File: src/rtl/m6809_pkg.sv
// m6809 fetch unit shared types and constants.
// Imported by the fetch top and its prefetch FIFO.
package m6809_pkg;

  localparam int          ADDR_W_DEF      = 16;
  localparam logic [15:0] VECTOR_ADDR_DEF = 16'hFFFE;

  typedef enum logic [1:0] {
    VEC_HI,
    VEC_LO,
    FETCH,
    STALL
  } fetch_state_t;

endpackage

File: src/rtl/m6809_fetch_fifo.sv
// Prefetch FIFO of {pc, byte} entries.
// Clear has priority over push and pop.
module fetch_fifo
  import m6809_pkg::*;
#(
  parameter int DEPTH = 4,
  parameter int W     = 24,
  parameter int CW    = $clog2(DEPTH) + 1
) (
  input  logic          clk,
  input  logic          rst_n,
  input  logic          clr,
  input  logic          push,
  input  logic [W-1:0]  din,
  input  logic          pop,
  output logic [W-1:0]  dout,
  output logic          valid,
  output logic [CW-1:0] count
);

  localparam int PW = $clog2(DEPTH);

  logic [W-1:0]  mem [DEPTH];
  logic [PW-1:0] wp;
  logic [PW-1:0] rp;
  logic          full;
  logic          do_push;
  logic          do_pop;

  assign full    = count == CW'(DEPTH);
  assign valid   = count != '0;
  assign do_push = push && !full;
  assign do_pop  = pop && valid;
  assign dout    = mem[rp];

  always_ff @(posedge clk or negedge rst_n) begin
    if (!rst_n) begin
      wp    <= '0;
      rp    <= '0;
      count <= '0;
      for (int i = 0; i < DEPTH; i++) mem[i] <= '0;
    end else if (clr) begin
      wp    <= '0;
      rp    <= '0;
      count <= '0;
    end else begin
      if (do_push) begin
        mem[wp] <= din;
        wp      <= wp + PW'(1);
      end
      if (do_pop) rp <= rp + PW'(1);
      unique case ({do_push, do_pop})
        2'b10:   count <= count + CW'(1);
        2'b01:   count <= count - CW'(1);
        default: ;
      endcase
    end
  end

endmodule

File: src/rtl/m6809_fetch.sv
// m6809 boot fetch: loads the reset vector, then streams
// opcode bytes into a prefetch FIFO for the decoder.
module m6809_fetch
  import m6809_pkg::*;
#(
  parameter int                ADDR_W      = ADDR_W_DEF,
  parameter logic [ADDR_W-1:0] VECTOR_ADDR = VECTOR_ADDR_DEF,
  parameter int                FIFO_DEPTH  = 4,
  parameter int                WAIT_STATES = 0
) (
  input  logic              clk,
  input  logic              rst_n,
  output logic              mem_sel,
  output logic [ADDR_W-1:0] mem_a,
  input  logic [7:0]        mem_din,
  output logic              op_valid,
  output logic [7:0]        op_data,
  output logic [ADDR_W-1:0] op_pc,
  input  logic              op_ready,
  input  logic              flush,
  input  logic [ADDR_W-1:0] flush_pc,
  output logic              boot_done
);

  localparam int CW = $clog2(FIFO_DEPTH) + 1;
  localparam int WW = (WAIT_STATES > 0) ? $clog2(WAIT_STATES + 1) : 1;

  fetch_state_t      state, state_n;
  logic [ADDR_W-1:0] pc;
  logic [ADDR_W-1:0] rd_a;
  logic [WW-1:0]     wcnt;
  logic [CW-1:0]     count;
  logic              full;
  logic              done;
  logic              do_flush;
  logic              issue;
  logic              push;

  assign full     = count == CW'(FIFO_DEPTH);
  assign done     = mem_sel && (wcnt == WW'(WAIT_STATES));
  assign do_flush = flush && boot_done;

  always_comb begin
    state_n = state;
    push    = 1'b0;
    issue   = 1'b0;
    rd_a    = pc;
    unique case (state)
      VEC_HI: begin
        rd_a  = VECTOR_ADDR;
        issue = !mem_sel;
        if (done) state_n = VEC_LO;
      end
      VEC_LO: begin
        rd_a  = VECTOR_ADDR + ADDR_W'(1);
        issue = !mem_sel;
        if (done) state_n = FETCH;
      end
      FETCH: begin
        issue = !mem_sel && !full;
        push  = done;
        if (!mem_sel && full) state_n = STALL;
      end
      STALL: begin
        if (!full) state_n = FETCH;
      end
      default: state_n = VEC_HI;
    endcase
    // a redirect kills the in-flight read and any push it would make
    if (do_flush) begin
      state_n = FETCH;
      push    = 1'b0;
      issue   = 1'b0;
    end
  end

  always_ff @(posedge clk or negedge rst_n) begin
    if (!rst_n) begin
      state     <= VEC_HI;
      mem_sel   <= 1'b0;
      mem_a     <= VECTOR_ADDR;
      pc        <= '0;
      wcnt      <= '0;
      boot_done <= 1'b0;
    end else begin
      state <= state_n;
      if (do_flush) begin
        mem_sel <= 1'b0;
        mem_a   <= flush_pc;
        wcnt    <= '0;
        pc      <= flush_pc;
      end else if (issue) begin
        mem_sel <= 1'b1;
        mem_a   <= rd_a;
        wcnt    <= '0;
      end else if (done) begin
        mem_sel <= 1'b0;
        wcnt    <= '0;
        case (state)
          VEC_HI: pc[15:8] <= mem_din;
          VEC_LO: begin
            pc[7:0]   <= mem_din;
            boot_done <= 1'b1;
          end
          FETCH:   pc <= pc + ADDR_W'(1);
          default: ;
        endcase
      end else if (mem_sel) begin
        wcnt <= wcnt + WW'(1);
      end else if (state_n == STALL) begin
        mem_a <= pc;
      end
    end
  end

  fetch_fifo #(
    .DEPTH (FIFO_DEPTH),
    .W     (ADDR_W + 8),
    .CW    (CW)
  ) u_fifo (
    .clk   (clk),
    .rst_n (rst_n),
    .clr   (do_flush),
    .push  (push),
    .din   ({pc, mem_din}),
    .pop   (op_ready && !do_flush),
    .dout  ({op_pc, op_data}),
    .valid (op_valid),
    .count (count)
  );

endmodule
File: config.mk
export PLATFORM = asap7
export DESIGN_NAME = m6809_fetch
export DESIGN_NICKNAME = d
export VERILOG_FILES = /design/src/rtl/m6809_pkg.sv /design/src/rtl/m6809_fetch_fifo.sv /design/src/rtl/m6809_fetch.sv
export SDC_FILE = /design/constraint.sdc
export NUM_CORES = 1
export LEC_CHECK = 0
export ABC_AREA = 1
export ABC_CLOCK_PERIOD_IN_PS = 760
export BUFFER_PORTS_ARGS = -buffer_cell BUFx2_ASAP7_75t_R
export CORE_MARGIN = 1
export CORE_UTILIZATION = 50
export CORNER = WC
export CTS_CLUSTER_DIAMETER = 20
export CTS_CLUSTER_SIZE = 16
export DETAILED_ROUTE_END_ITERATION = 16
export GPL_TIMING_DRIVEN = 0
export HOLD_SLACK_MARGIN = 2.0
export PLACE_DENSITY = 0.79
export SETUP_SLACK_MARGIN = 40.0
export SYNTH_ARGS = -nofsm -noshare
export SYNTH_HDL_FRONTEND = slang
export SYNTH_HIERARCHICAL = 1
export SYNTH_MINIMUM_KEEP_SIZE = 0
export SYNTH_SLANG_ARGS = --single-unit
File: constraint.sdc
# times in ps, capacitances in fF
create_clock -name clk -period 760 [get_ports clk]
set_input_delay 38 -clock clk [delete_from_list [all_inputs] [get_ports clk]]
set_output_delay 38 -clock clk [all_outputs]
set_load 0.5 [all_outputs]
File: asap7_excerpts/config.mk
# Some lines of asap7/config.mk
# A value set with ?= is a default, which the design's own settings replace.
export DONT_USE_CELLS          = *x1p*_ASAP7* *xp*_ASAP7*
export DONT_USE_CELLS          += SDF* ICG*
export PLACE_DENSITY ?= 0.60
export MIN_ROUTING_LAYER       ?= M2
export MIN_CLK_ROUTING_LAYER   ?= M4
export MAX_ROUTING_LAYER       ?= M7
File: asap7_excerpts/tech.lef
# Some lines of asap7/lef/asap7_tech_1x_201209.lef
LAYER M1
  TYPE ROUTING ;
  DIRECTION VERTICAL ;
  PITCH 0.036 ;
  WIDTH 0.018 ;
END M1
LAYER M2
  TYPE ROUTING ;
  DIRECTION HORIZONTAL ;
  WIDTH 0.018 ;
  PITCH 0.045 0.036 ;
END M2
LAYER M3
  TYPE ROUTING ;
  DIRECTION VERTICAL ;
  PITCH 0.036 ;
  WIDTH 0.018 ;
END M3
LAYER M4
  TYPE ROUTING ;
  DIRECTION HORIZONTAL ;
  PITCH 0.048 ;
  WIDTH 0.024 ;
END M4
LAYER M5
  TYPE ROUTING ;
  DIRECTION VERTICAL ;
  PITCH 0.048 ;
  WIDTH 0.024 ;
END M5
LAYER M6
  TYPE ROUTING ;
  DIRECTION HORIZONTAL ;
  PITCH 0.064 ;
  WIDTH 0.032 ;
END M6
LAYER M7
  TYPE ROUTING ;
  DIRECTION VERTICAL ;
  PITCH 0.064 ;
  WIDTH 0.032 ;
  TYPE ROUTING ;
  DIRECTION VERTICAL ;
END M7
# Some lines of asap7/lef/asap7sc7p5t_28_R_1x_220121a.lef
SITE asap7sc7p5t
  CLASS CORE ;
  SIZE 0.054 BY 0.270 ;
END asap7sc7p5t
File: asap7_excerpts/setRC.tcl
# Some lines of asap7/setRC.tcl
# kohm/um and fF/um, for estimates until the routed wires are extracted.
set_layer_rc -layer M2 -resistance 4.62311E-02 -capacitance 1.84542E-01
set_layer_rc -layer M3 -resistance 3.63251E-02 -capacitance 1.53955E-01
set_layer_rc -layer M4 -resistance 2.03083E-02 -capacitance 1.89434E-01
set_layer_rc -layer M5 -resistance 1.93005E-02 -capacitance 1.71593E-01
set_layer_rc -layer M6 -resistance 1.18619E-02 -capacitance 1.76146E-01
set_layer_rc -layer M7 -resistance 1.25311E-02 -capacitance 1.47030E-01
set_wire_rc -signal -resistance 3.23151E-02 -capacitance 1.73323E-01
set_wire_rc -clock -resistance 5.13971E-02 -capacitance 1.44549E-01
File: asap7_excerpts/cells.lib
/* Excerpt of the cell library that the flow read, with its values unchanged. Cells: for some kinds
   of gate, the type with the most total area after synthesis (run 1). It also covers part of the
   worst setup path after synthesis (run 1). Some of that path's arcs have their delay table, with
   only the index points near the path's slews and loads. All files have the units and conditions of
   the first. Other cells, attributes and tables are omitted. */
/* asap7/lib/NLDM/asap7sc7p5t_AO_RVT_SS_nldm_211120.lib.gz */
library (asap7sc7p5t_AO_RVT_SS_nldm_211120) {
  delay_model : table_lookup;
  capacitive_load_unit (1,ff);
  leakage_power_unit : "1pW";
  time_unit : "1ps";
  voltage_unit : "1V";
  nom_temperature : 100;
  nom_voltage : 0.63;
  operating_conditions (PVT_0P63V_100C) {
    process : 1;
    temperature : 100;
    voltage : 0.63;
  }
  cell (AO21x1_ASAP7_75t_R) {
    area : 0.08748;
    leakage_power () {
      value : 1595.57;
    }
    pin (Y) {
      direction : output;
      function : "(A1 * A2) + (B)";
    }
    pin (A1) {
      direction : input;
      capacitance : 0.514506;
    }
    pin (A2) {
      direction : input;
      capacitance : 0.528252;
    }
    pin (B) {
      direction : input;
      capacitance : 0.529141;
    }
  }
}
/* asap7/lib/NLDM/asap7sc7p5t_INVBUF_RVT_SS_nldm_220122.lib.gz */
library (asap7sc7p5t_INVBUF_RVT_SS_nldm_211120) {
  lu_table_template (delay_template_7x7_x1) {
    variable_1 : input_net_transition;
    variable_2 : total_output_net_capacitance;
  }
  cell (BUFx3_ASAP7_75t_R) {
    area : 0.08748;
    pin (Y) {
      direction : output;
      function : "A";
      timing () {
        related_pin : "A";
        timing_sense : positive_unate;
        timing_type : combinational;
        cell_fall (delay_template_7x7_x1) {
          index_1 ("20, 40, 80");
          index_2 ("5.76, 11.52");
          values ( \
            "39.1304, 49.1311", \
            "46.0787, 56.0753", \
            "57.2445, 67.4644" \
          );
        }
      }
    }
    pin (A) {
      direction : input;
      capacitance : 0.587707;
    }
  }
  cell (INVx2_ASAP7_75t_R) {
    area : 0.05832;
    pin (Y) {
      direction : output;
      function : "!A";
      timing () {
        related_pin : "A";
        timing_sense : negative_unate;
        timing_type : combinational;
        cell_fall (delay_template_7x7_x1) {
          index_1 ("20, 40, 80");
          index_2 ("1.44, 2.88, 5.76");
          values ( \
            "12.669, 16.7959, 23.8112", \
            "17.0873, 22.8326, 31.5101", \
            "23.0666, 31.2309, 43.3065" \
          );
        }
      }
    }
    pin (A) {
      direction : input;
      capacitance : 1.10936;
    }
  }
}
/* asap7/lib/NLDM/asap7sc7p5t_OA_RVT_SS_nldm_211120.lib.gz */
library (asap7sc7p5t_OA_RVT_SS_nldm_211120) {
  lu_table_template (delay_template_7x7_x1) {
    variable_1 : input_net_transition;
    variable_2 : total_output_net_capacitance;
  }
  cell (OAI21x1_ASAP7_75t_R) {
    area : 0.11664;
    leakage_power () {
      value : 1909.21;
    }
    pin (Y) {
      direction : output;
      function : "(!A1 * !A2) + (!B)";
      timing () {
        related_pin : "A2";
        timing_sense : negative_unate;
        timing_type : combinational;
        cell_rise (delay_template_7x7_x1) {
          index_1 ("10, 20, 40");
          index_2 ("0.72, 1.44");
          values ( \
            "16.3733, 20.9956", \
            "18.913, 23.5581", \
            "23.016, 28.2691" \
          );
        }
      }
    }
    pin (A1) {
      direction : input;
      capacitance : 1.02824;
    }
    pin (A2) {
      direction : input;
      capacitance : 0.874367;
    }
    pin (B) {
      direction : input;
      capacitance : 1.16756;
    }
  }
}
/* asap7/lib/NLDM/asap7sc7p5t_SEQ_RVT_SS_nldm_220123.lib */
library (asap7sc7p5t_SEQ_RVT_SS_nldm_220123) {
  lu_table_template (delay_template_7x7) {
    variable_1 : input_net_transition;
    variable_2 : total_output_net_capacitance;
  }
  cell (DFFASRHQNx1_ASAP7_75t_R) {
    area : 0.37908;
    leakage_power () {
      value : 4004.39;
    }
    pin (QN) {
      direction : output;
      function : "IQN";
      timing () {
        related_pin : "CLK";
        timing_sense : non_unate;
        timing_type : rising_edge;
        cell_rise (delay_template_7x7) {
          index_1 ("5, 10");
          index_2 ("0.72, 1.44, 2.88");
          values ( \
            "75.4111, 83.5419, 97.0244", \
            "77.2531, 85.3986, 98.8772" \
          );
        }
      }
    }
    pin (CLK) {
      direction : input;
      capacitance : 0.433982;
    }
    pin (D) {
      direction : input;
      capacitance : 0.527811;
    }
    pin (RESETN) {
      direction : input;
      capacitance : 0.704025;
    }
    pin (SETN) {
      direction : input;
      capacitance : 1.02641;
    }
    ff (IQN,IQNN) {
      clear : "!SETN";
      clocked_on : "CLK";
      next_state : "!D";
      preset : "!RESETN";
    }
  }
}
/* asap7/lib/NLDM/asap7sc7p5t_SIMPLE_RVT_SS_nldm_211120.lib.gz */
library (asap7sc7p5t_SIMPLE_RVT_SS_nldm_211120) {
  lu_table_template (delay_template_7x7_x1) {
    variable_1 : input_net_transition;
    variable_2 : total_output_net_capacitance;
  }
  cell (NAND2x1_ASAP7_75t_R) {
    area : 0.08748;
    leakage_power () {
      value : 1019.9;
    }
    pin (Y) {
      direction : output;
      function : "(!A) + (!B)";
    }
    pin (A) {
      direction : input;
      capacitance : 0.924899;
    }
    pin (B) {
      direction : input;
      capacitance : 0.924444;
    }
  }
  cell (NAND2x2_ASAP7_75t_R) {
    area : 0.1458;
    pin (Y) {
      direction : output;
      function : "(!A) + (!B)";
      timing () {
        related_pin : "B";
        timing_sense : negative_unate;
        timing_type : combinational;
        cell_fall (delay_template_7x7_x1) {
          index_1 ("80, 160");
          index_2 ("2.88, 5.76");
          values ( \
            "29.7979, 40.5806", \
            "38.2814, 53.3869" \
          );
        }
      }
    }
    pin (A) {
      direction : input;
      capacitance : 1.79122;
    }
    pin (B) {
      direction : input;
      capacitance : 1.91095;
    }
  }
  cell (NOR3x2_ASAP7_75t_R) {
    area : 0.2916;
    pin (Y) {
      direction : output;
      function : "(!A * !B * !C)";
      timing () {
        related_pin : "A";
        timing_sense : negative_unate;
        timing_type : combinational;
        cell_rise (delay_template_7x7_x1) {
          index_1 ("80, 160, 320");
          index_2 ("5.76, 11.52, 23.04");
          values ( \
            "47.0571, 68.0636, 104.836", \
            "57.9197, 85.1113, 128.014", \
            "69.4258, 105.892, 161.432" \
          );
        }
      }
    }
    pin (A) {
      direction : input;
      capacitance : 2.50344;
    }
    pin (B) {
      direction : input;
      capacitance : 2.43679;
    }
    pin (C) {
      direction : input;
      capacitance : 2.24021;
    }
  }
}
After elaboration in Yosys (flattened, before gate mapping)
Index checks and enable logic that the tools add are counted.
{ "totals": {"register_bits": 140, "elab_cells": 106} }
{ "classes": {"add_sub_neg": 6, "magnitude_cmp": 3, "eq_ne": 10, "mux": 40, "bitwise_logic": 5, "reduce_logical": 28} }
{ "op_table": {"columns": ["operator", "n"], "rows": [
  ["two-way mux 16 bit", 8],
  ["bitwise mux 96 bit", 1],
  ["two-way mux 24 bit", 3],
  ["binary-select mux 24 bit (select 2 bit)", 1],
  ["demux 24 bit (select 2 bit)", 1],
  ["case mux 16 bit (2 select lines)", 1],
  ["case mux 8 bit (2 select lines)", 2],
  ["two-way mux 2 bit", 9],
  ["nonzero test 3 bit", 6],
  ["adder 16 x 1 -> 16 bit (second input constant)", 1],
  ["two-way mux 1 bit", 10],
  ["AND reduction 3 bit", 3],
  ["equality test 2 bit (second input constant)", 4],
  ["logical AND 1 bit", 8],
  ["case mux 2 bit (4 select lines)", 1],
  ["greater-or-equal comparator 3 bit (second input constant)", 2],
  ["inequality test 3 x 1 -> 1 bit (second input constant)", 2],
  ["NOT 2 -> 3 bit", 2],
  ["case mux 3 bit (2 select lines)", 1],
  ["nonzero test 2 bit", 3],
  ["adder 2 x 1 -> 2 bit (second input constant)", 2],
  ["equality test 2 x 1 -> 1 bit (second input constant)", 2],
  ["AND reduction 4 bit", 1],
  ["nonzero test 4 bit", 1],
  ["13 further kinds", 17]
]} }

Logic depth before layout (Yosys ltp)
Gate-level depths: netlist (run 1).
{ "logic_depth": {"word_depth": 11, "depth_mapped": 11, "depth_no_buf": 9} }

By module
Netlist (run 1), hierarchy kept.
{ "by_module_without_submodules": {"columns": ["mod", "instances", "cells_per_inst", "area_per_inst_um2", "seq_area_each_um2"], "rows": [
  ["fetch_fifo", 1, 672, 89.944, 39.045],
  ["m6809_fetch", 1, 337, 40.562, 14.026]
]} }

Least setup slack after synthesis (run 1)
Ideal clock, no wire load.
{ "synth_path": {"path_kind": "register to register", "start": "register boot_done", "end": "register u_fifo/mem[91] in the netlist's numbering", "setup_ps": 37.8, "arrival_ps": 531.4, "path_slack_ps": 190.8, "stages_incl_launch_ff": 11, "n_path_buf": 3, "path_cell_list": "DFFASRHQNx1 > INVx2 > NAND2x2 > BUFx2 > BUFx2 > AND3x1 > OAI21x1 > NOR3x2 > NAND2x2 > BUFx3 > OAI21x1"} }
{ "synth_via": {"elab_chain_len": 4, "word_cells_on_any_way": 5} }
{ "synth_lines": {"columns": ["item", "line_no", "rtl"], "rows": [
  ["start: declaration", "m6809_fetch.sv:22", "output logic boot_done"],
  ["start signal: assignment", "m6809_fetch.sv:84", "boot_done <= 1'b0;"],
  ["start signal: assignment", "m6809_fetch.sv:103", "boot_done <= 1'b1;"],
  ["logical AND 1 bit", "m6809_fetch.sv:41", "assign do_flush = flush && boot_done;"],
  ["two-way mux 1 bit", "m6809_fetch.sv:70", "if (do_flush) begin"],
  ["via push", "m6809_fetch.sv:37", "logic push;"],
  ["logical AND 1 bit", "m6809_fetch_fifo.sv:32", "assign do_push = push && !full;"],
  ["AND reduction 2 bit (no source line)", null, null],
  ["end signal: indexed assignment", "m6809_fetch_fifo.sv:48", "mem[wp] <= din;"],
  ["end: declaration", "m6809_fetch_fifo.sv:23", "logic [W-1:0] mem [DEPTH];"]
]} }
The timed path passes the listed nets, and every way through them passes these cells.
A chain may end at the register's enable or synchronous reset.

Worst setup path in the final report (run 1)
{ "layout_path": {"start": "register state[1]", "end": "register u_fifo/mem[90] in the netlist's numbering"} }
{ "layout_via": {"elab_chain_len": 5} }
{ "layout_lines": {"columns": ["item", "line_no", "rtl"], "rows": [
  ["start: declaration", "m6809_fetch.sv:28", "fetch_state_t state, state_n;"],
  ["start signal: assignment", "m6809_fetch.sv:86", "state <= state_n;"],
  ["equality test 2 bit", "m6809_fetch.sv:48", "unique case (state)"],
  ["two-way mux 1 bit", "m6809_fetch.sv:48", null],
  ["two-way mux 1 bit", "m6809_fetch.sv:70", null],
  ["via push", "m6809_fetch.sv:37", null],
  ["logical AND 1 bit", "m6809_fetch_fifo.sv:32", null],
  ["AND reduction 2 bit (no source line)", null, null]
]} }
The timed path passes the listed nets, and every way through them passes these cells.

Cells and area after synthesis (run 1), for the excerpt's cell types
{ "synth_cell_usage": {"columns": ["lib_cell", "n", "total_area_um2"], "rows": [
  ["DFFASRHQNx1", 140, 53.071],
  ["AO21x1", 166, 14.522],
  ["OAI21x1", 122, 14.230],
  ["NAND2x1", 155, 13.559],
  ["BUFx3", 12, 1.050],
  ["NAND2x2", 3, 0.437],
  ["NOR3x2", 1, 0.292],
  ["INVx2", 4, 0.233],
  ["types not in the excerpt (19)", 406, 33.111],
  ["total", 1009, 130.506]
]} }

Worst setup path after synthesis (run 1), arc by arc
Ideal clock, no wire load.
{ "synth_launch": {"path_kind": "register to register", "launch_clk_at_ps": 0.0} }
{ "synth_path_arcs": {"columns": ["lib_cell", "pins", "edges", "in_slew_ps", "fanout", "load_cap_fF", "arc_delay_ps", "out_arrival_ps"], "rows": [
  ["DFFASRHQNx1", "CLK -> QN", "rise -> rise", 0.0, 1, 1.11, 78.0, 78.0],
  ["INVx2", "A -> Y", "rise -> fall", 36.2, 5, 4.06, 25.1, 103.1],
  ["NAND2x2", "B -> Y", "fall -> rise", 27.6, 4, 3.07, 25.8, 128.9],
  ["BUFx2", "A -> Y", "rise -> rise", 32.1, 10, 9.47, 61.0, 189.9],
  ["BUFx2", "A -> Y", "rise -> rise", 72.3, 10, 8.67, 69.6, 259.5],
  ["AND3x1", "B -> Y", "rise -> rise", 67.5, 2, 1.75, 55.5, 315.0],
  ["OAI21x1", "B -> Y", "rise -> fall", 36.5, 8, 7.54, 52.2, 367.2],
  ["NOR3x2", "A -> Y", "fall -> rise", 80.1, 7, 7.90, 54.9, 422.1],
  ["NAND2x2", "B -> Y", "rise -> fall", 80.3, 6, 4.67, 36.5, 458.6],
  ["BUFx3", "A -> Y", "fall -> fall", 42.5, 10, 8.72, 51.9, 510.5],
  ["OAI21x1", "A2 -> Y", "fall -> rise", 36.2, 1, 0.53, 20.9, 531.4]
]} }
{ "synth_capture": {"arrival_ps": 531.4, "t_required_ps": 722.2, "path_slack_ps": 190.8} }

==> impl_metrics.env, run 1 <==
export IMPL_drive_above_1_share_pct=21.3
export IMPL_drc=0
export IMPL_slew_headroom_pct=20.0
export IMPL_cts_root_buf="BUFx4"
export IMPL_synth_cell_area_um2=131
export IMPL_worst_pin_slew_ps=256
export IMPL_clkSinkCount=140
export IMPL_ys_seq_area_share_pct=40.7
export IMPL_grt_pass1_wl_mm=4.86
export IMPL_crit_fanout=10
export IMPL_leakagePower_uw=1.47
export IMPL_outcome="complete, no violations"
export IMPL_cpLargestDelayFamily="simple AND/OR/NAND/NOR gates"
export IMPL_fin_crit_ps=671
export IMPL_layout_worst_path_cycle_share_pct=88.2
export IMPL_post_cts_resized=0
export IMPL_fp_row_count=59
export IMPL_netlist_area_leader_share_pct=40.7
export IMPL_path_buf_inv=4
export IMPL_final_cells=1416
export IMPL_final_design_area_no_fill_um2=155
export IMPL_drt_initial_drc_count=247
export IMPL_dr_wl_m3_mm=1.62
export IMPL_grt_pass1_vias=9256
export IMPL_synth_area_leaders="DFFASRHQNx1 (41%), AO21x1 (11%), OAI21x1 (11%)"
export IMPL_cts_buffers_inserted=17
export IMPL_die_area_um2=330
export IMPL_start_kind="register"
export IMPL_gp_congestion=0.589
export IMPL_min_path_type="in2reg"
export IMPL_synth_cell_types=27
export IMPL_dpl_cell_area_um2=146
export IMPL_hpwl_mm=2.31
export IMPL_vias=10333
export IMPL_grt_setup_unrepaired="false"
export IMPL_track_usage_pct=11.8
export IMPL_cp_arrival_ps=760
export IMPL_finalCoreUtilization_pct=60.3
export IMPL_crit_path_top_delay_cell="INVx1"
export IMPL_critical_path_class="reg2reg"
export IMPL_core_area_um2=256
export IMPL_io_pin_count=71
export IMPL_drv_slew=0
export IMPL_fmax_mhz=1490
export IMPL_grt_max_degree=42
export IMPL_globalRouteOverflowTotal=0
export IMPL_area_delta_synth_final_pct=18.5
export IMPL_crit_required_ps=850
export IMPL_seqCellArea_um2=53.1
export IMPL_path_clk_slew_ps=24
export IMPL_nets=1314
export IMPL_dp_cells=1338
export IMPL_fin_ws_ps=89.3
export IMPL_antenna_cells=0
export IMPL_finalHoldViolCount=0
export IMPL_yosys_warnings=33
export IMPL_start_util_pct=50.9
export IMPL_ant_nets=0
export IMPL_cts_max_level=4
export IMPL_p_per_area_nw_per_um2=3630
export IMPL_synth_top_area_cell="DFFASRHQNx1"
export IMPL_synth_avg_cell_area_um2=0.129
export IMPL_crit_chain="BUFx3, INVx2, NAND2x1, INVx1, AND3x1, OAI21x1, NOR3x2, NAND2x2, BUFx3, OAI21x1"
export IMPL_clk_latency_ps=125
export IMPL_drt_wl_total_mm=3.14
export IMPL_multiInputGateArea_um2=65.4
export IMPL_fp_dieH_um=18.2
export IMPL_portBuffers=70
export IMPL_fillers=1356
export IMPL_yosys_register_bits=140
export IMPL_wirelength_m2_mm=1.01
export IMPL_viasPerCell=7.30
export IMPL_cap_violations=0
export IMPL_irDropWorstVdd_v=0.00159
export IMPL_routedWlPerCell_um=2.22
export IMPL_place_ws_ps=102
export IMPL_clock_path_buffers=2
export IMPL_die_width_um=18.2
export IMPL_report_final_setup_viol=0
export IMPL_finClkSkew_ps=8.03
export IMPL_setup_tns_ps=0
export IMPL_wl_m4_um=454
export IMPL_cts_tree="built"
export IMPL_dr_pass1_iters=4
export IMPL_slowest_delay_ps=91
export IMPL_endpoint_kind="register"
export IMPL_syn_inst=1009
[power by group]
| part | switching, uW | internal, uW |
|---|---|---|
| logic | 99.4 | 80.6 |
| registers | 21.3 | 191 |
| clock network | 69.8 | 97.9 |
[layer usage]
metal | vias to the layer above | track usage [%] | part of all wire [%]
M7 | - | 0 | 0
M6 | 0 | 0 | 0
M5 | 0 | 2.07 | 1.7
M4 | 72 | 2.82 | 14
M3 | 922 | 24.9 | 52
M2 | 5603 | 27.5 | 32
M1 | 3736 | - | -
[stage by stage]
stage / hold slack (ps) / total power [uW]
global placement: 89.3 / 389
detailed placement: 49.6 / 392
global route: 2.07 / 578
finish: 5.99 / 562
floorplan: -4.84 / 351
CTS: 2.62 / 561
[final timing paths]
path | slack (ps) | to | depth (start not counted) | from
setup / recovery | 89 | u_fifo/mem[90]$_DFFE_PN0P_ | 10 | state[1]$_DFF_PN0_
hold / removal | 6 | pc[7]$_DFFE_PN0P_ | 5 | flush_pc[7]
setup reg to reg | 89 | u_fifo/mem[90]$_DFFE_PN0P_ | 10 | state[1]$_DFF_PN0_
hold reg to reg | 98 | u_fifo/mem[86]$_DFFE_PN0P_ | 3 | u_fifo/mem[86]$_DFFE_PN0P_
max in group asynchronous | 533 | u_fifo/mem[77]$_DFFE_PN0P_ | 5 | rst_n
min in group asynchronous | 8 | u_fifo/mem[44]$_DFFE_PN0P_ | 3 | rst_n
[sequential cells by signal, summed over array words and instances, names as in the netlist, 2 cells and up]
register      count
u_fifo/rp         2
u_fifo/count      3
u_fifo/wp         2
u_fifo/mem       96
pc               16
mem_a            16
state             2
[worst reg2reg max path, delay by kind of cell (launching register included)]
kind | cells | stage delay [ps]
flops | 1 | 87
buf+inv | 4 | 221
compound gates | 2 | 92
simple gates | 4 | 235
[cell usage after synthesis (all sizes together)]
| cell | n |
|---|---|
| BUF | 74 |
| OR4 | 48 |
| OAI21 | 122 |
| INV | 142 |
| OAI22 | 2 |
| NAND3 | 27 |
| DFFASRHQN | 140 |
| NAND2 | 158 |
| AOI22 | 3 |
| AOI21 | 20 |
| AND3 | 20 |
| NOR3 | 3 |
| AO21 | 166 |
| XOR2 | 2 |
| AND2 | 20 |
| OA211 | 15 |
| XNOR2 | 1 |
| OR3 | 5 |
| OA21 | 5 |
| TIEHI | 2 |
| NOR2 | 34 |
[cells by family after synthesis]
kind of cell	share of synthesized area (%)
AO/OA/AOI/OAI	26.1
AND/OR/NAND/NOR	23.6
buffers and inverters	9.18
flip-flops	40.7
XOR/XNOR	0.369
other	0.0670
[cells in the final DEF (no fill, tap or decap), drive strengths merged, types with 3 or more instances in the layout]
master,Yosys,layout
NAND3,27,27
NOR3,3,3
OA211,15,15
AND3,20,20
OAI21,122,122
AO21,166,166
OR3,5,5
OR4,48,48
TIEHI,2,140
AND2,20,20
DFFASRHQN,140,140
NAND2,158,158
AOI22,3,3
NOR2,34,34
OA21,5,5
AOI21,20,20
BUF,74,217
INV,142,150
[layout make-up]
| cell class | count | share of cell area [%] |
|---|---|---|
| clock inverter | 8 | 0.424 |
| multi-input combinational | 651 | 42.3 |
| inverter | 142 | 4.05 |
| buffer | 74 | 3.70 |
| sequential | 140 | 34.3 |
| tie | 140 | 3.96 |
| timing repair buffer | 120 | 6.19 |
| clock buffer | 23 | 2.87 |
| tap | 118 | 2.23 |
[timing repair]
item	4_1_cts	5_1_grt
hold endpoints to repair	157	0
hold buffers	47	0
setup buffers	0	0
(Power assumes the default switching activity.)
==> inputs of run 2 (changes only) <==
--- a/config.mk
+++ b/config.mk
@@ -17,6 +17,7 @@
 export GPL_TIMING_DRIVEN = 0
 export HOLD_SLACK_MARGIN = 2.0
 export PLACE_DENSITY = 0.79
+export REMOVE_ABC_BUFFERS = 1
 export SETUP_SLACK_MARGIN = 40.0
 export SYNTH_ARGS = -nofsm -noshare
 export SYNTH_HDL_FRONTEND = slang
==> impl_metrics.env, run 2 (synthesized netlist as in run 1, its figures left out) <==
export IMPL_slowest_delay_ps=125
export IMPL_nets=1294
export IMPL_fp_row_count=59
export IMPL_cpLargestDelayFamily="buffers and inverters"
export IMPL_finalHoldViolCount=0
export IMPL_pwr_share_clk_pct=29.8
export IMPL_grt_setup_unrepaired="true"
export IMPL_clk_latency_ps=125
export IMPL_final_common_cell="AO21x1"
export IMPL_drc=0
export IMPL_fp_dieH_um=18.2
export IMPL_cts_tree="built"
export IMPL_die_area_um2=330
export IMPL_die_width_um=18.2
export IMPL_path_clk_slew_ps=24
export IMPL_crit_path_start="state[1]$_DFF_PN0_"
export IMPL_cts_max_level=4
export IMPL_crit_chain="INVx2, NAND2x2, INVx2, AND3x1, OAI21x1, BUFx6f, BUFx6f, NOR2x2, BUFx10, NAND2x2, OAI21x1"
export IMPL_grt_pass1_vias=9349
export IMPL_rr_endpoint="u_fifo/wp[0]$_DFFE_PN0P_"
export IMPL_crit_fanout=23
export IMPL_grt_max_degree=59
export IMPL_grt_pass1_wl_mm=4.77
export IMPL_layout_common_cells="AO21x1 (166), NAND2x1 (155), DFFASRHQNx1 (140), TIEHIx1 (140), INVx1 (132)"
export IMPL_layout_worst_path_cycle_share_pct=93.0
export IMPL_crit_reg2reg_launch="state[1]$_DFF_PN0_"
export IMPL_leakagePower_uw=1.60
export IMPL_swShare_pct=33.9
export IMPL_drt_wl_total_mm=3.04
export IMPL_clock_path_buffers=2
export IMPL_drv_slew=0
export IMPL_drt_initial_drc_count=240
export IMPL_dr_pass1_iters=4
export IMPL_clkSinkCount=140
export IMPL_p_per_area_nw_per_um2=3590
export IMPL_setup_tns_ps=0
export IMPL_hpwl_mm=2.13
export IMPL_endpoint_kind="register"
export IMPL_viasPerCell=7.28
export IMPL_r2r_slack_ps=53
export IMPL_gp_congestion=0.548
export IMPL_finClkSkew_ps=8.49
export IMPL_track_usage_pct=11.3
export IMPL_routedWlPerCell_um=2.17
export IMPL_drive_above_1_share_pct=20.6
export IMPL_report_final_setup_viol=0
export IMPL_rr_worst_depth=11
export IMPL_irDropWorstVdd_v=0.00209
export IMPL_top_register="u_fifo/mem"
export IMPL_cts_buffers_inserted=17
export IMPL_cap_violations=0
export IMPL_min_path_type="in2reg"
export IMPL_final_design_area_no_fill_um2=158
export IMPL_path_buf_inv=5
export IMPL_cp_endpoint="u_fifo/wp[0]$_DFFE_PN0P_"
export IMPL_finalCoreUtilization_pct=61.5
export IMPL_cp_arrival_ps=790
export IMPL_crit_path_top_delay_cell="DFFASRHQNx1"
export IMPL_globalRouteOverflowTotal=0
export IMPL_fin_crit_ps=707
export IMPL_largest_reg_flops=96
export IMPL_seq_power_share_pct=37.9
export IMPL_start_kind="register"
export IMPL_comb_power_share_pct=32.3
export IMPL_power_switching_uw=192
export IMPL_crit_required_ps=843
export IMPL_fmax_mhz=1410
export IMPL_cts_root_buf="BUFx4"
export IMPL_p_int_uw=372
export IMPL_start_util_pct=50.9
export IMPL_io_pin_count=71
export IMPL_ant_nets=0
export IMPL_critical_path_class="reg2reg"
export IMPL_vias=10177
export IMPL_portBuffers=70
export IMPL_dpl_cell_area_um2=148
export IMPL_slew_headroom_pct=31.5
export IMPL_core_area_um2=256
export IMPL_reg_largest_list="u_fifo/mem: 96 flops, mem_a: 16 flops, pc: 16 flops"
export IMPL_cp_depth=11
export IMPL_area_delta_synth_final_pct=20.8
export IMPL_antenna_cells=0
export IMPL_outcome="complete, no violations"
export IMPL_worst_pin_slew_ps=219
==> run 2: power by group through the flow <==
stage	Clock [uW]	Sequential (uW)	Combinational [uW]
finish	169	214	183
detailed placement	0	217	178
floorplan	0	215	131
global route	175	217	193
CTS	169	214	183
global placement	0	219	164
==> run 2: cell type report <==
cell class / instances / area (um^2)
clock buffer: 22 / 4.26
clock inverter: 10 / 1.14
fill: 1311 / 98.7
inverter: 142 / 6.40
multi-input combinational: 654 / 65.8
sequential: 140 / 53.1
tap: 118 / 3.44
tie: 140 / 6.12
timing repair buffer: 171 / 17.4
==> run 2: worst min-delay path by stage <==
stage | from | end | slack (ps) | cells after the start
after CTS | rst_n | pc[13]$_DFFE_PN0P_ | 3 | 5
after detailed placement | rst_n | pc[12]$_DFFE_PN0P_ | 58 | 1
after global routing | flush | pc[12]$_DFFE_PN0P_ | 5 | 4
after floorplan | rst_n | mem_a[10]$_DFFE_PN1P_ | -5 | 0
final | flush | pc[6]$_DFFE_PN0P_ | 5 | 4
after global placement | mem_din[4] | u_fifo/mem[76]$_DFFE_PN0P_ | 92 | 3
==> run 2: worst reg2reg max path, stage by stage (launching register included) <==
cell and delay [ps]:
DFFASRHQNx1 125, INVx2 41, NAND2x2 21, INVx2 46, AND3x1 62, OAI21x1 49
BUFx6f 52, BUFx6f 40, NOR2x2 76, BUFx10 75, NAND2x2 51, OAI21x1 29
==> run 2: what timing repair did <==
item	CTS	global route
hold buffers	49	1
gates cloned	2	1
setup endpoints to repair	97	49
pin swaps	3	1
setup buffers	1	2
endpoints found under the hold margin	144	3
==> run 2: metal layers <==
metal / wire length, um / track usage (%) / up-vias
M1: - / - / 3700
M2: 1010 / 26.8 / 5604
M3: 1570 / 24.0 / 826
M4: 427 / 2.92 / 47
M5: 37 / 1.48 / 0
M6: 0 / 0 / 0
M7: 0 / 0 / -
==> run 2: stage by stage <==
stage	total power (uW)	hold WS, ps	setup WS [ps]	instances
after floorplan	346	-4.84	-494	1073
after global placement	383	92.0	-842	1261
after detailed placement	395	58.4	-177	1309
after CTS	565	2.72	47.1	1393
after global routing	584	4.67	30.5	1397
final	566	4.58	52.9	1397
==> inputs of run 3 (changes only) <==
--- a/config.mk
+++ b/config.mk
@@ -16,7 +16,7 @@
 export DETAILED_ROUTE_END_ITERATION = 16
 export GPL_TIMING_DRIVEN = 0
 export HOLD_SLACK_MARGIN = 2.0
-export PLACE_DENSITY = 0.79
+export PLACE_DENSITY = 0.78
 export REMOVE_ABC_BUFFERS = 1
 export SETUP_SLACK_MARGIN = 40.0
 export SYNTH_ARGS = -nofsm -noshare
==> impl_metrics.env, run 3 (synthesized netlist as in run 1, its figures left out) <==
export IMPL_outcome="complete, no violations"
export IMPL_drt_wl_total_mm=3.00
export IMPL_globalRouteOverflowTotal=0
export IMPL_grt_max_degree=58
export IMPL_cts_max_level=4
export IMPL_fp_row_count=59
export IMPL_cap_violations=0
export IMPL_power_switching_uw=184
export IMPL_comb_power_share_pct=31.8
export IMPL_irDropWorstVdd_v=0.00165
export IMPL_clkSinkCount=140
export IMPL_io_pin_count=71
export IMPL_dr_pass1_iters=4
export IMPL_report_final_setup_viol=0
export IMPL_crit_reg2reg_launch="state[1]$_DFF_PN0_"
export IMPL_grt_pass1_wl_mm=4.73
export IMPL_path_clk_slew_ps=22
export IMPL_portBuffers=70
export IMPL_drt_initial_drc_count=221
export IMPL_drv_slew=0
export IMPL_pwr_share_clk_pct=30.9
export IMPL_hpwl_mm=2.11
export IMPL_die_width_um=18.2
export IMPL_endpoint_kind="register"
export IMPL_start_util_pct=50.9
export IMPL_p_per_area_nw_per_um2=3630
export IMPL_largest_reg_flops=96
export IMPL_track_usage_pct=11.2
export IMPL_fin_crit_ps=703
export IMPL_dp_cells=1308
export IMPL_final_cells=1400
export IMPL_gp_congestion=0.541
export IMPL_layout_common_cells="AO21x1 (166), NAND2x1 (155), DFFASRHQNx1 (140), TIEHIx1 (140), INVx1 (132)"
export IMPL_cts_tree="built"
export IMPL_slew_headroom_pct=29.0
export IMPL_seq_power_share_pct=37.3
export IMPL_holdPathEnd="pc[3]$_DFFE_PN0P_"
export IMPL_grt_pass1_vias=9236
export IMPL_cts_root_buf="BUFx4"
export IMPL_crit_required_ps=843
export IMPL_fmax_mhz=1420
export IMPL_cp_arrival_ps=786
export IMPL_core_area_um2=256
export IMPL_leakagePower_uw=1.62
export IMPL_min_path_type="in2reg"
export IMPL_setup_tns_ps=0
export IMPL_ant_nets=0
export IMPL_hp_start="flush_pc[3]"
export IMPL_cts_buffers_inserted=17
export IMPL_clock_path_buffers=2
export IMPL_timing_hold_ws_ps=5.40
export IMPL_clk_latency_ps=124
export IMPL_fp_dieH_um=18.2
export IMPL_start_kind="register"
export IMPL_worst_pin_slew_ps=227
export IMPL_rr_worst_depth=11
export IMPL_routedWlPerCell_um=2.14
export IMPL_critical_path_class="reg2reg"
export IMPL_r2r_slack_ps=57
export IMPL_finClkSkew_ps=7.75
export IMPL_drive_above_1_share_pct=20.8
export IMPL_finalHoldViolCount=0
export IMPL_p_int_uw=390
export IMPL_swShare_pct=31.9
export IMPL_area_delta_synth_final_pct=21.4
export IMPL_rr_endpoint="u_fifo/mem[88]$_DFFE_PN0P_"
export IMPL_grt_setup_unrepaired="false"
export IMPL_vias=10008
export IMPL_drc=0
export IMPL_antenna_cells=0
export IMPL_crit_fanout=24
export IMPL_holdPathStages=5
export IMPL_viasPerCell=7.15
export IMPL_reg_largest_list="u_fifo/mem: 96 flops, mem_a: 16 flops, pc: 16 flops"
export IMPL_top_register="u_fifo/mem"
export IMPL_final_common_cell="AO21x1"
export IMPL_finalCoreUtilization_pct=61.8
export IMPL_layout_worst_path_cycle_share_pct=92.5
export IMPL_die_area_um2=330
export IMPL_nets=1298
[run 3: cell count changes in the layout (fill, tap and decap cells not counted), sizes merged]
cell,before,now
BUF,193,205
CKINVDC,1,0
INV,151,144
NAND2,161,160
[run 3: per-layer routing]
| metal | share of wire [%] | wire (um) | global-route usage [%] | vias up |
|---|---|---|---|---|
| M1 | - | - | - | 3707 |
| M2 | 34 | 1010 | 26.0 | 5481 |
| M3 | 53 | 1580 | 24.1 | 760 |
| M4 | 12 | 361 | 2.74 | 58 |
| M5 | 1.5 | 45 | 1.86 | 2 |
| M6 | 0.067 | 2 | 0 | 0 |
| M7 | 0 | 0 | 0 | - |
[run 3: stage by stage]
| step | power [uW] | instance area (um^2) | setup slack [ps] |
|---|---|---|---|
| after global placement | 383 | 139 | -833 |
| after CTS | 575 | 158 | 68.3 |
| after global routing | 593 | 158 | 43.5 |
| final | 575 | 158 | 57.0 |
| after detailed placement | 394 | 148 | -140 |
| after floorplan | 346 | 131 | -494 |
[run 3: cell type report]
cell class / instances / area [um^2]
fillers: 1285 / 97.9
multi-input cells: 653 / 65.7
flip-flops and latches: 140 / 53.1
repair buffers: 176 / 18.2
inverters: 142 / 6.39
tie cells: 140 / 6.12
clock buffers: 29 / 5.37
well taps: 118 / 3.44
clock inverters: 2 / 0.146
[run 3: power by group through the flow]
stage                     registers [uW]  clock network (uW)  logic [uW]
after floorplan                      215                   0         131
after global placement               219                   0         163
after detailed placement             217                   0         177
after CTS                            214                 178         183
after global routing                 217                 184         193
final                                215                 178         183
[run 3: worst max-delay path by stage]
| stage | from | to | slack (ps) | depth (start not counted) |
|---|---|---|---|---|
| floorplan | state[1]$_DFF_PN0_ | u_fifo/mem[24]$_DFFE_PN0P_ | -494 | 9 |
| global placement | state[1]$_DFF_PN0_ | u_fifo/mem[36]$_DFFE_PN0P_ | -833 | 9 |
| detailed placement | state[1]$_DFF_PN0_ | u_fifo/mem[37]$_DFFE_PN0P_ | -140 | 12 |
| CTS | state[1]$_DFF_PN0_ | u_fifo/mem[77]$_DFFE_PN0P_ | 68 | 11 |
| global route | state[1]$_DFF_PN0_ | u_fifo/mem[88]$_DFFE_PN0P_ | 43 | 11 |
| finish | state[1]$_DFF_PN0_ | u_fifo/mem[88]$_DFFE_PN0P_ | 57 | 11 |
[run 3: what timing repair did]
action	CTS	global route
setup buffers	7	0
endpoints found under the setup margin	105	0
hold buffers	51	1
endpoints found under the hold margin	143	1
[run 3: critical path, cell delays in order, from the launching register on]
cell         delay [ps]
DFFASRHQNx1         135
INVx2                41
NAND2x2              21
INVx2                45
AND3x1               61
OAI21x1              44
BUFx6f               48
BUFx6f               37
NOR3x2               50
BUFx12f              51
NAND2x2              78
OAI21x1              36
